[src/rtl/dm_bus_ctrl.sv]
// M-stage memory bus controller: one request at a time, IDLE->BUSY->DONE, stall held until DONE.
// Latency: 2 stall cycles with an immediate bus_ack, +1 per wait cycle; bus_ack gives backpressure and TIMEOUT bounds it.
module dm_bus_ctrl #(
  parameter int TIMEOUT = 16
) (
  input  logic        clk,
  input  logic        reset,
  input  logic        req_valid,
  input  logic        req_we,
  input  logic [31:0] req_addr,
  input  logic [3:0]  req_byteen,
  input  logic [31:0] req_wdata,
  output logic        stall,
  output logic [31:0] rd_word,
  output logic        rd_valid,
  output logic        err,
  output logic        bus_req,
  output logic        bus_we,
  output logic [31:0] bus_addr,
  output logic [31:0] bus_wdata,
  output logic [3:0]  bus_byteen,
  input  logic        bus_ack,
  input  logic [31:0] bus_rdata
);

  localparam int CW = (TIMEOUT > 1) ? $clog2(TIMEOUT) : 1;
  localparam logic [CW-1:0] TMO_LAST = CW'(TIMEOUT - 1);

  typedef enum logic [1:0] {IDLE, BUSY, DONE} state_t;

  state_t      state_q, state_d;
  logic [CW-1:0] cnt_q;
  logic        lat_we;
  logic [31:0] lat_addr;
  logic [31:0] lat_wdata;
  logic [3:0]  lat_byteen;
  logic [31:0] rd_word_q;
  logic        rd_valid_q;
  logic        err_q;
  logic        accept, zero_be, ack_hit, tmo_hit;

  always_comb begin
    state_d = state_q;
    stall   = 1'b0;
    accept  = 1'b0;
    zero_be = 1'b0;
    ack_hit = 1'b0;
    tmo_hit = 1'b0;
    case (state_q)
      IDLE: begin
        if (req_valid) begin
          if (|req_byteen) begin
            accept  = 1'b1;
            stall   = 1'b1;
            state_d = BUSY;
          end else begin
            zero_be = 1'b1;
          end
        end
      end
      BUSY: begin
        stall = 1'b1;
        // ack wins over a timeout landing in the same cycle
        if (bus_ack) begin
          ack_hit = 1'b1;
          state_d = DONE;
        end else if (cnt_q == TMO_LAST) begin
          tmo_hit = 1'b1;
          state_d = DONE;
        end
      end
      DONE:    state_d = IDLE;
      default: state_d = IDLE;
    endcase
  end

  always_ff @(posedge clk or negedge reset) begin
    if (!reset) begin
      state_q    <= IDLE;
      cnt_q      <= '0;
      lat_we     <= 1'b0;
      lat_addr   <= '0;
      lat_wdata  <= '0;
      lat_byteen <= '0;
      rd_word_q  <= '0;
      rd_valid_q <= 1'b0;
      err_q      <= 1'b0;
    end else begin
      state_q    <= state_d;
      err_q      <= zero_be | tmo_hit;
      rd_valid_q <= (ack_hit | tmo_hit) & ~lat_we;
      if (accept) begin
        lat_we     <= req_we;
        lat_addr   <= req_addr & 32'hFFFF_FFFC;
        lat_wdata  <= req_wdata;
        lat_byteen <= req_byteen;
        cnt_q      <= '0;
      end else if (state_q == BUSY && !bus_ack && !tmo_hit) begin
        cnt_q <= cnt_q + 1'b1;
      end
      if (ack_hit && !lat_we) begin
        rd_word_q <= bus_rdata;
      end else if (tmo_hit) begin
        rd_word_q <= '0;
      end
    end
  end

  assign bus_req    = (state_q == BUSY);
  assign bus_we     = lat_we;
  assign bus_addr   = lat_addr;
  assign bus_wdata  = lat_wdata;
  assign bus_byteen = lat_byteen;
  assign rd_word    = rd_word_q;
  assign rd_valid   = rd_valid_q;
  assign err        = err_q;

endmodule

[config.mk]
export PLATFORM = ihp-sg13g2
export DESIGN_NAME = dm_bus_ctrl
export DESIGN_NICKNAME = d
export VERILOG_FILES = /design/src/rtl/dm_bus_ctrl.sv
export SDC_FILE = /design/constraint.sdc
export NUM_CORES = 1
export LEC_CHECK = 0
export BUFFER_PORTS_ARGS = -buffer_cell sg13g2_buf_2
export CAP_MARGIN = 20
export CORE_ASPECT_RATIO = 1.25
export CORE_MARGIN = 30
export CORE_UTILIZATION = 44
export CTS_CLUSTER_SIZE = 7
export DETAILED_ROUTE_END_ITERATION = 10
export GPL_ROUTABILITY_DRIVEN = 0
export HOLD_SLACK_MARGIN = 0.03
export PLACE_DENSITY = 0.79
export RECOVER_POWER = 25
export SLEW_MARGIN = 20
export SYNTH_ARGS = -nofsm -noshare
export SYNTH_HDL_FRONTEND = slang
export SYNTH_SLANG_ARGS = --single-unit
[constraint.sdc]
create_clock -name clk -period 1 [get_ports clk]
set_clock_uncertainty 0.05 [all_clocks]
set_input_delay 0.2 -clock clk [delete_from_list [all_inputs] [get_ports clk]]
set_output_delay 0.2 -clock clk [all_outputs]
set_load 0.03 [all_outputs]
==> reports/summary.txt, run 1 <==
unrepaired setup endpoints after global routing - true
gr usage total - 0.0848
post-detailed-route count of antenna-violating nets - 0
worst path arrival time - 0.98 ns
top-area cell type share of the netlist area - 0.641
Clk network pwr share - 0.189
Ports - 210
CORE AREA - 18400 µm²
vias in the first global route - 4197
Routed WL per cell - 37.0 µm
via count - 4105
CTS tree - built
Metal3 Routed Length - 10.4 mm
Combinational Power Share - 0.349
Chip Height - 212 µm
synth unique cells - 28
delay-heaviest family, CP - buffers and inverters
Worst VDD drop - 23500 µV
Synth area leader - dfrbpq_1
post-synthesis cell area - 8180 µm²
num rows - 40
Clk Latency, worst-skew pair - 0.29 ns
switching power - 5.42 mW
Pre-antenna DRT Iters - 4
total design power - 19.1 mW
Slew headroom - 0.906
GRT overflow - 0
WP buf/inv - 4
WHS - 0.0488 ns
initial detailed-routing violation count - 219
Ant. Diodes - 0
Slew Limit Fails - 0
Period Utilization, post-route - 1.23
ys flop type - dfrbpq_1
Cell Chain, Critical Path - buf_2 -> nand2b_1 -> buf_8 -> buf_8 -> nand2_2 -> buf_8
Starting Density - 0.445
Synth Register Bits - 107
# Taps - 0
Pleak - 495 nW
Metal2 wire length - 13.9 mm
power per cell area - 1480 nW/µm²
Max stage delay cell, worst path - dfrbpq_2
Fill cells - 717
number of CTS-inserted buffers - 17
P_int - 13.7 mW
worst slack at placement - -0.268 ns
H-tree depth - 4
wirelength, routed - 25.4 mm
DRC errors left - 0
Longest Clk Path Bufs - 2
count of maximum capacitance violations - 0
most frequent CP cell - buf_8
Required @ worst endpoint - 0.75 ns
critical path type - reg -> out
Largest stage delay, worst path - 0.19 ns
highest metal used - Metal4
final setup fails - 83
sequential share of power - 0.462
Port Buf Inserts - 205
first-pass GRT wire length - 35.4 mm
Synth Warn # - 1
syn_area_per_cell - 24.1 µm²
pin count of the biggest net entering global routing - 17
top cells by count, synth - dfrbpq_1 (107), o21ai_1 (65), mux2_1 (41)
WL Metal4 - 1.13 mm
post-synthesis sequential area ratio - 0.641
Final min period - 1.23 ns
top cells by area, synth - dfrbpq_1 (64%), mux2_1 (9.1%), o21ai_1 (7.2%), mux2_2 (6.3%), nand3_1 (3.9%)
CTS sink count - 107
cell count after synthesis - 339
vias per cell - 5.98
detailed placement HPWL - 18.5 mm
area grow syn2layout - 57.9%
Hold Vio Cnt, Final - 0
Final #Nets - 789
Die X - 182 µm
failing checks - max-fanout violations, negative setup slack
ratio of cells with drive above 1 in the final layout - 0.476
Die ar. - 38700 µm²
Crit. End Element - output pin
max-fanout violation count - 1
Worst setup SP type - flip-flop
Highest Clock Rate - 0.814 GHz
Sw Share - 0.284
CP Max Fanout - 4
initial antenna violation count - 0
Worst-Margin Slew - 0.235 ns
status - finished, violations left
min setup slack post-route - -0.229 ns
worst hold path class - in -> reg
most common cell in the synthesized netlist - dfrbpq_1
CTS clk-pin slew, worst paths - 0.03 ns
CTS root buf - buf_8
cells in the final DEF, fill, tap and decap left out, types with 2 or more instances in the layout:
| cell type | instances |
|---|---|
| tielo | 2 |
| dlygate4sd3_1 | 44 |
| nor4_2 | 2 |
| buf_8 | 35 |
| inv_1 | 10 |
| nand4_1 | 2 |
| and4_1 | 3 |
| a21oi_1 | 2 |
| nor3_2 | 3 |
| buf_4 | 4 |
| buf_16 | 25 |
| nor2b_1 | 2 |
| mux2_1 | 41 |
| o21ai_1 | 65 |
| buf_1 | 40 |
| buf_2 | 223 |
| a21oi_2 | 2 |
| dfrbpq_2 | 2 |
| nand2_2 | 2 |
| nand3_1 | 35 |
| dfrbpq_1 | 105 |
| nand2b_1 | 2 |
| nor2_2 | 2 |
| mux2_2 | 26 |
| nand2_1 | 2 |
stage by stage:
stage                     utilization  instance area (µm²)  cells  TNS [ns]
after floorplan                     -                 8210    340     -1.53
after global placement          0.576                10600    597    -15.87
after detailed placement        0.577                10600    599    -17.24
after CTS                       0.686                12600    670     -8.20
after global routing            0.703                12900    687    -16.72
final                           0.703                12900    687    -11.96
cell families after synthesis:
group                  share of synthesized area
AO/OA/AOI/OAI                             0.0799
buffers and inverters                     0.0550
flip-flops                                 0.641
multiplexers                               0.154
other                                   0.000887
AND/OR/NAND/NOR                           0.0690
per-layer routing:
| layer | up-vias | track usage |
|---|---|---|
| Metal1 | 2003 | - |
| Metal3 | 148 | 0.124 |
| Metal5 | - | 0 |
| Metal2 | 1954 | 0.222 |
| Metal4 | 0 | 0.00516 |
state kept, by name, summed over array words and instances, names as in the netlist:
name / cells
err: 1
cnt_q: 4
bus_wdata: 32
bus_we: 1
state_q: 2
rd_valid: 1
rd_word: 32
bus_addr: 30
bus_byteen: 4
worst reg2reg max path, stage delays in order (launching register included):
cell and delay, ns:
dfrbpq_2 0.19, buf_2 0.08, nand2b_1 0.11, buf_8 0.10
buf_1 0.08, nor3_2 0.16, buf_2 0.16, buf_8 0.09
o21ai_1 0.07
worst paths after layout:
path                                              start                  endpoint  slack, ns  cells after the start
worst max-delay path             state_q[1]$_DFFE_PN0P_                     stall      -0.23                      6
worst min-delay path                       req_wdata[6]  bus_wdata[6]$_DFFE_PN0P_       0.05                      2
worst max register to register   state_q[1]$_DFFE_PN0P_   rd_word[11]$_DFFE_PN0P_      -0.22                      8
worst min register to register  rd_word[23]$_DFFE_PN0P_   rd_word[23]$_DFFE_PN0P_       0.26                      2
max in group asynchronous                         reset  bus_addr[11]$_DFFE_PN0P_       0.11                      4
min in group asynchronous                         reset   rd_word[20]$_DFFE_PN0P_       0.18                      1
final cells by class:
| cell class | count | area [µm²] | share of cell area |
|---|---|---|---|
| tie | 2 | 14.5 | 0.00112 |
| inverter | 6 | 45.4 | 0.00351 |
| sequential | 107 | 5250 | 0.406 |
| clock inverter | 5 | 27.2 | 0.00211 |
| multi-input combinational | 196 | 2530 | 0.196 |
| timing repair buffer | 354 | 4300 | 0.333 |
| clock buffer | 17 | 749 | 0.0580 |
power groups by stage:
stage | combinational [mW] | sequential [mW] | clock, mW
after floorplan | 1.72 | 10.3 | 0
after global placement | 5.54 | 8.77 | 0
after detailed placement | 5.67 | 8.82 | 0
after CTS | 6.36 | 8.80 | 3.65
after global routing | 7.03 | 8.96 | 3.80
final | 6.66 | 8.82 | 3.60
repair_timing:
item                       4_1_cts  5_1_grt
setup endpoints to repair       82      109
hold buffers                    38        6
gates cloned                     0        0
hold endpoints to repair        38        6
setup buffers                   13       14
gates resized for setup         62       28
pin swaps                       30       21
Power figures use the tool's default switching activity.
==> inputs of run 2 (changes only) <==
--- a/config.mk
+++ b/config.mk
@@ -10,12 +10,14 @@
 export CORE_ASPECT_RATIO = 1.25
 export CORE_MARGIN = 30
 export CORE_UTILIZATION = 44
+export CTS_CLUSTER_DIAMETER = 40
 export CTS_CLUSTER_SIZE = 7
 export DETAILED_ROUTE_END_ITERATION = 10
 export GPL_ROUTABILITY_DRIVEN = 0
 export HOLD_SLACK_MARGIN = 0.03
-export PLACE_DENSITY = 0.79
+export PLACE_DENSITY = 0.76
 export RECOVER_POWER = 25
+export SETUP_SLACK_MARGIN = 0.1
 export SLEW_MARGIN = 20
 export SYNTH_ARGS = -nofsm -noshare
 export SYNTH_HDL_FRONTEND = slang
==> constraint.sdc (replaced) <==
create_clock -name clk -period 1.3 [get_ports clk]
set_clock_uncertainty 0.05 [all_clocks]
set_input_delay 0.26 -clock clk [delete_from_list [all_inputs] [get_ports clk]]
set_output_delay 0.26 -clock clk [all_outputs]
set_load 0.03 [all_outputs]
==> reports/summary.txt, run 2 (synthesis results as in run 1) <==
worst slack at placement - 0.0268 ns (+0.294 ns)
Port Buf Inserts - 205 (unchanged)
min setup slack post-route - 0.0672 ns (+0.296 ns)
via count - 3620 (-12%)
status - finished, violations left
gr usage total - 0.0723 (-0.0124)
DRC errors left - 0 (unchanged)
final core utilization - 0.621 (-0.0825)
Routed WL per cell - 35.3 µm (-4.8%)
GRT overflow - 0 (unchanged)
Worst VDD drop - 13800 µV (-41%)
Cell Chain, Critical Path - nor2_2 -> nand3b_1 -> buf_8 -> nand2_2 -> buf_8
initial detailed-routing violation count - 215 (-1.8%)
critical path type - reg -> out
max-fanout violation count - 1 (unchanged)
Crit. End Element - output pin
most frequent cells in the layout - buf_2 (215), dfrbpq_1 (105), o21ai_1 (65), buf_1 (54), mux2_1 (41)
post-detailed-route count of antenna-violating nets - 0 (unchanged)
Highest Clock Rate - 0.811 GHz
most frequent CP cell - buf_8
vias in the first global route - 3764 (-10%)
# Taps - 0 (unchanged)
detailed placement HPWL - 17.7 mm (-4.1%)
Metal2 wire length - 11.6 mm (-16%)
CTS root buf - buf_8
H-tree depth - 4 (unchanged)
Final Cell Area - 11400 µm² (-12%)
ratio of cells with drive above 1 in the final layout - 0.454 (-0.0222)
Final TNS setup - 0 ns (+11.96 ns)
Pleak - 543 nW (+9.6%)
Slew headroom - 0.904 (-0.00198)
Ports - 210 (unchanged)
wirelength, routed - 21.8 mm (-15%)
CP Max Fanout - 3 (-1)
Period Utilization, post-route - 0.948
Pre-antenna DRT Iters - 4 (unchanged)
WHS - 0.0712 ns (+0.0224 ns)
num rows - 40 (unchanged)
count of maximum capacitance violations - 0 (unchanged)
initial antenna violation count - 0 (unchanged)
Longest Clk Path Bufs - 2 (unchanged)
area grow syn2layout - 39.4%
Slew Limit Fails - 0 (unchanged)
power per cell area - 1220 nW/µm² (-17%)
pin count of the biggest net entering global routing - 17 (unchanged)
CTS sink count - 107 (unchanged)
Die ar. - 38700 µm² (unchanged)
Metal3 Routed Length - 9.71 mm (-6.8%)
worst hold path class - in -> reg
Ant. Diodes - 0 (unchanged)
Max stage delay cell, worst path - dfrbpq_2
most common cell after layout, fill and taps aside - buf_2
Worst setup SP type - flip-flop
Hold Vio Cnt, Final - 0 (unchanged)
unrepaired setup endpoints after global routing - true
Largest stage delay, worst path - 0.19 ns (about the same)
Final #Nets - 719 (-8.9%)
CTS tree - built
CORE AREA - 18400 µm² (unchanged)
WL Metal4 - 419 µm (-63%)
Starting Density - 0.445 (unchanged)
Clk Latency, worst-skew pair - 0.30 ns (about the same)
Final min period - 1.23 ns
Worst-Margin Slew - 0.240 ns (+0.00496 ns)
CTS clk-pin slew, worst paths - 0.03 ns (about the same)
first-pass GRT wire length - 30.3 mm (-14%)
vias per cell - 5.87 (-1.8%)
number of CTS-inserted buffers - 17 (unchanged)
failing checks - max-fanout violations
Chip Height - 212 µm (unchanged)
worst path arrival time - 0.92 ns (-0.06 ns)
Die X - 182 µm (unchanged)
Area after DPL - 10300 µm² (-2.6%)
final setup fails - 0 (-100%)
Required @ worst endpoint - 0.99 ns (+0.24 ns)
## run 2: critical path: cells and delay by family (launching register included)
family / cells / cell delay, ns
buffers and inverters: 2 / 0.19
DFF: 1 / 0.19
and+or+nand+nor: 3 / 0.25
## run 2: where the power goes
| part | switching, mW | total (mW) | internal, mW |
|---|---|---|---|
| clock network | 0.930 | 2.78 | 1.85 |
| registers | 0.476 | 6.76 | 6.29 |
| logic | 2.53 | 4.39 | 1.86 |
| total | 3.93 | 13.9 | 10.0 |
## run 2: path summary, 6_finish.rpt
| check | from | to | slack [ns] | depth (start not counted) |
|---|---|---|---|---|
| setup / recovery | state_q[1]$_DFFE_PN0P_ | stall | 0.07 | 5 |
| hold reg to reg | rd_word[2]$_DFFE_PN0P_ | rd_word[2]$_DFFE_PN0P_ | 0.25 | 2 |
| setup reg to reg | state_q[1]$_DFFE_PN0P_ | bus_byteen[0]$_DFFE_PN0P_ | 0.09 | 9 |
| hold / removal | bus_rdata[2] | rd_word[2]$_DFFE_PN0P_ | 0.07 | 3 |
| min in group asynchronous | reset | bus_wdata[31]$_DFFE_PN0P_ | 0.21 | 1 |
| max in group asynchronous | reset | rd_word[30]$_DFFE_PN0P_ | 0.45 | 3 |
## run 2: area by class of cell
type | instances | area [µm²]
Clock buffer | 17 | 749
Clock inverter | 5 | 27.2
Sequential cell | 107 | 5250
Tie cell | 2 | 14.5
Timing Repair Buffer | 284 | 2840
Fill cell | 859 | 6960
Inverter | 6 | 34.5
Multi-Input combinational cell | 196 | 2490
## run 2: what timing repair did
action | 4_1_cts | 5_1_grt
pin swaps | 2 | 2
setup buffers | 7 | 8
gates resized for setup | 6 | 16
endpoints found under the setup margin | 2 | 68
hold buffers | 0 | 0
## run 2: layer usage
metal | global-route usage | part of all wire | up-vias
Metal5 | 0 | 0.00037 | -
Metal4 | 0.00195 | 0.019 | 4
Metal3 | 0.117 | 0.45 | 63
Metal2 | 0.178 | 0.53 | 1704
Metal1 | - | - | 1849
## run 2: per-stage QoR
| stage | power, mW | std cells |
|---|---|---|
| final | 13.9 | 617 |
| after global routing | 14.5 | 617 |
| after floorplan | 9.23 | 340 |
| after detailed placement | 11.0 | 580 |
| after global placement | 10.9 | 580 |
| after CTS | 13.9 | 609 |
==> inputs of run 3 (changes only) <==
--- a/config.mk
+++ b/config.mk
@@ -17,7 +17,6 @@
 export HOLD_SLACK_MARGIN = 0.03
 export PLACE_DENSITY = 0.76
 export RECOVER_POWER = 25
-export SETUP_SLACK_MARGIN = 0.1
 export SLEW_MARGIN = 20
 export SYNTH_ARGS = -nofsm -noshare
 export SYNTH_HDL_FRONTEND = slang
==> reports/summary.txt, run 3 (synthesis results as in run 1) <==
gr usage total - 0.0720 (-0.000377)
Crit. End Element - output pin
Pre-antenna DRT Iters - 6 (+2)
failing checks - max-fanout violations
Clk network pwr share - 0.202 (+0.002)
Die X - 182 µm (unchanged)
CORE AREA - 18400 µm² (unchanged)
most frequent CP cell - buf_4
Cell Chain, Critical Path - nand2b_2 -> inv_2 -> buf_4 -> buf_4
Worst VDD drop - 15800 µV (+15%)
num rows - 40 (unchanged)
Largest stage delay, worst path - 0.19 ns (about the same)
Starting Density - 0.445 (unchanged)
Ant. Diodes - 0 (unchanged)
power per cell area - 1240 nW/µm² (+1.3%)
ratio of cells with drive above 1 in the final layout - 0.463 (+0.00900)
initial detailed-routing violation count - 201 (-6.5%)
P_int - 9.85 mW (-1.5%)
vias in the first global route - 3777 (+0.35%)
CP Max Fanout - 8 (+5)
Final TNS setup - 0 ns (unchanged)
Metal3 Routed Length - 9.71 mm (unchanged)
WL Metal4 - 323 µm (-23%)
Period Utilization, post-route - 0.942 (-0.00643)
Required @ worst endpoint - 0.99 ns (about the same)
final setup fails - 0 (unchanged)
most common cell after layout, fill and taps aside - buf_2
Metal2 wire length - 11.2 mm (-3.3%)
status - finished, violations left
post-detailed-route count of antenna-violating nets - 0 (unchanged)
vias per cell - 5.90 (+0.63%)
count of maximum capacitance violations - 0 (unchanged)
wirelength, routed - 21.3 mm (-2.2%)
worst reg-to-reg path cell count - 8 (-1)
Worst setup SP type - flip-flop
CTS clk-pin slew, worst paths - 0.03 ns (about the same)
Die ar. - 38700 µm² (unchanged)
Highest Clock Rate - 0.817 GHz (+0.68%)
sequential share of power - 0.493 (+0.008)
CTS root buf - buf_8
via count - 3572 (-1.3%)
Routed WL per cell - 35.2 µm (-0.27%)
initial antenna violation count - 0 (unchanged)
# Taps - 0 (unchanged)
number of CTS-inserted buffers - 17 (unchanged)
detailed placement HPWL - 17.8 mm (+0.35%)
Worst-Margin Slew - 0.268 ns (+0.0289 ns)
GRT overflow - 0 (unchanged)
max-fanout violation count - 1 (unchanged)
pin count of the biggest net entering global routing - 17 (unchanged)
area grow syn2layout - 35.5%
Combinational Power Share - 0.306 (-0.009)
Final min period - 1.22 ns (-0.00835 ns)
final core utilization - 0.604 (-0.0172)
CTS tree - built
worst hold path class - in -> reg
Slew Limit Fails - 0 (unchanged)
Hold Crit Start - bus_rdata[13]
H-tree depth - 4 (unchanged)
unrepaired setup endpoints after global routing - true
DRC errors left - 0 (unchanged)
reg-to-reg startpoint - state_q[1]$_DFFE_PN0P_
Clk Latency, worst-skew pair - 0.29 ns (about the same)
Longest Clk Path Bufs - 2 (unchanged)
Sw Share - 0.282 (about the same)
Final #Nets - 707 (-1.7%)
Hold Crit Depth - 3 (unchanged)
Slew headroom - 0.893 (-0.0115)
critical path type - reg -> out
hold buffer count at CTS - 0 (unchanged)
crit path from - state_q[1]$_DFFE_PN0P_
Chip Height - 212 µm (unchanged)
first-pass GRT wire length - 30.2 mm (-0.43%)
Max stage delay cell, worst path - dfrbpq_2
worst path arrival time - 0.91 ns (about the same)
Hold Vio Cnt, Final - 0 (unchanged)
Ports - 210 (unchanged)
most frequent cells in the layout - buf_2 (217), dfrbpq_1 (105), o21ai_1 (65), buf_1 (43), mux2_1 (41)
switching power - 3.87 mW (-1.5%)
Port Buf Inserts - 205 (unchanged)
CTS sink count - 107 (unchanged)
Pleak - 556 nW (+2.4%)
run 3: cell types whose count changed in the layout (fill, tap and decap cells not counted):
cell	before	now
buf_1	54	43
buf_16	23	16
buf_2	215	217
buf_4	1	5
nand2b_1	2	1
nand2b_2	0	1
run 3: power groups by stage:
stage | logic, mW | clock network (mW) | registers [mW]
5_1_grt | 4.46 | 2.93 | 6.87
4_1_cts | 4.22 | 2.81 | 6.77
3_5_place_dp | 4.17 | 0 | 6.80
2_1_floorplan | 1.31 | 0 | 7.92
6_report | 4.20 | 2.77 | 6.76
3_3_place_gp | 4.11 | 0 | 6.75
run 3: final cells by class:
cell class,instances,area [µm²]
fill,891,7280
sequential,107,5250
timing repair buffer,272,2520
multi-input combinational,196,2490
clock buffer,17,749
inverter,6,34.5
clock inverter,5,27.2
tie,2,14.5
run 3: what timing repair did:
action,4_1_cts,5_1_grt
resized for setup,4,9
setup endpoints to repair,2,29
setup buffers,5,2
pin swaps,1,2
run 3: worst max-delay path, delay by kind of cell, from the launching register on:
kind | cells | cell delay (ns)
buffers and inverters | 3 | 0.30
flip-flops | 1 | 0.19
AND/OR/NAND/NOR | 1 | 0.13
run 3: path summary, 6_finish.rpt:
path                                             end  slack (ns)
hold / removal               rd_word[13]$_DFFE_PN0P_        0.08
min in group asynchronous  bus_wdata[18]$_DFFE_PN0P_        0.23
setup reg to reg            bus_wdata[4]$_DFFE_PN0P_        0.10
max in group asynchronous   bus_wdata[1]$_DFFE_PN0P_        0.27
hold reg to reg              rd_word[28]$_DFFE_PN0P_        0.25
setup / recovery                             bus_req        0.08
run 3: per-stage QoR:
step | hold WS (ns) | cells | instance area (µm²) | power (mW) | setup WS, ns
global placement | 0.238 | 575 | 10200 | 10.9 | -0.0724
CTS | 0.0589 | 603 | 11000 | 13.8 | 0.0110
floorplan | 0.240 | 340 | 8190 | 9.23 | 0.0493
global route | 0.0615 | 605 | 11100 | 14.3 | -0.00494
finish | 0.0781 | 605 | 11100 | 13.7 | 0.0755
detailed placement | 0.245 | 576 | 10200 | 11.0 | -0.109
run 3: metal layers:
metal	part of all wire	GRT usage	vias to the layer above
Metal5	0.00024	0	-
Metal3	0.46	0.117	60
Metal2	0.53	0.175	1692
Metal4	0.015	0.00230	2
Metal1	-	-	1818
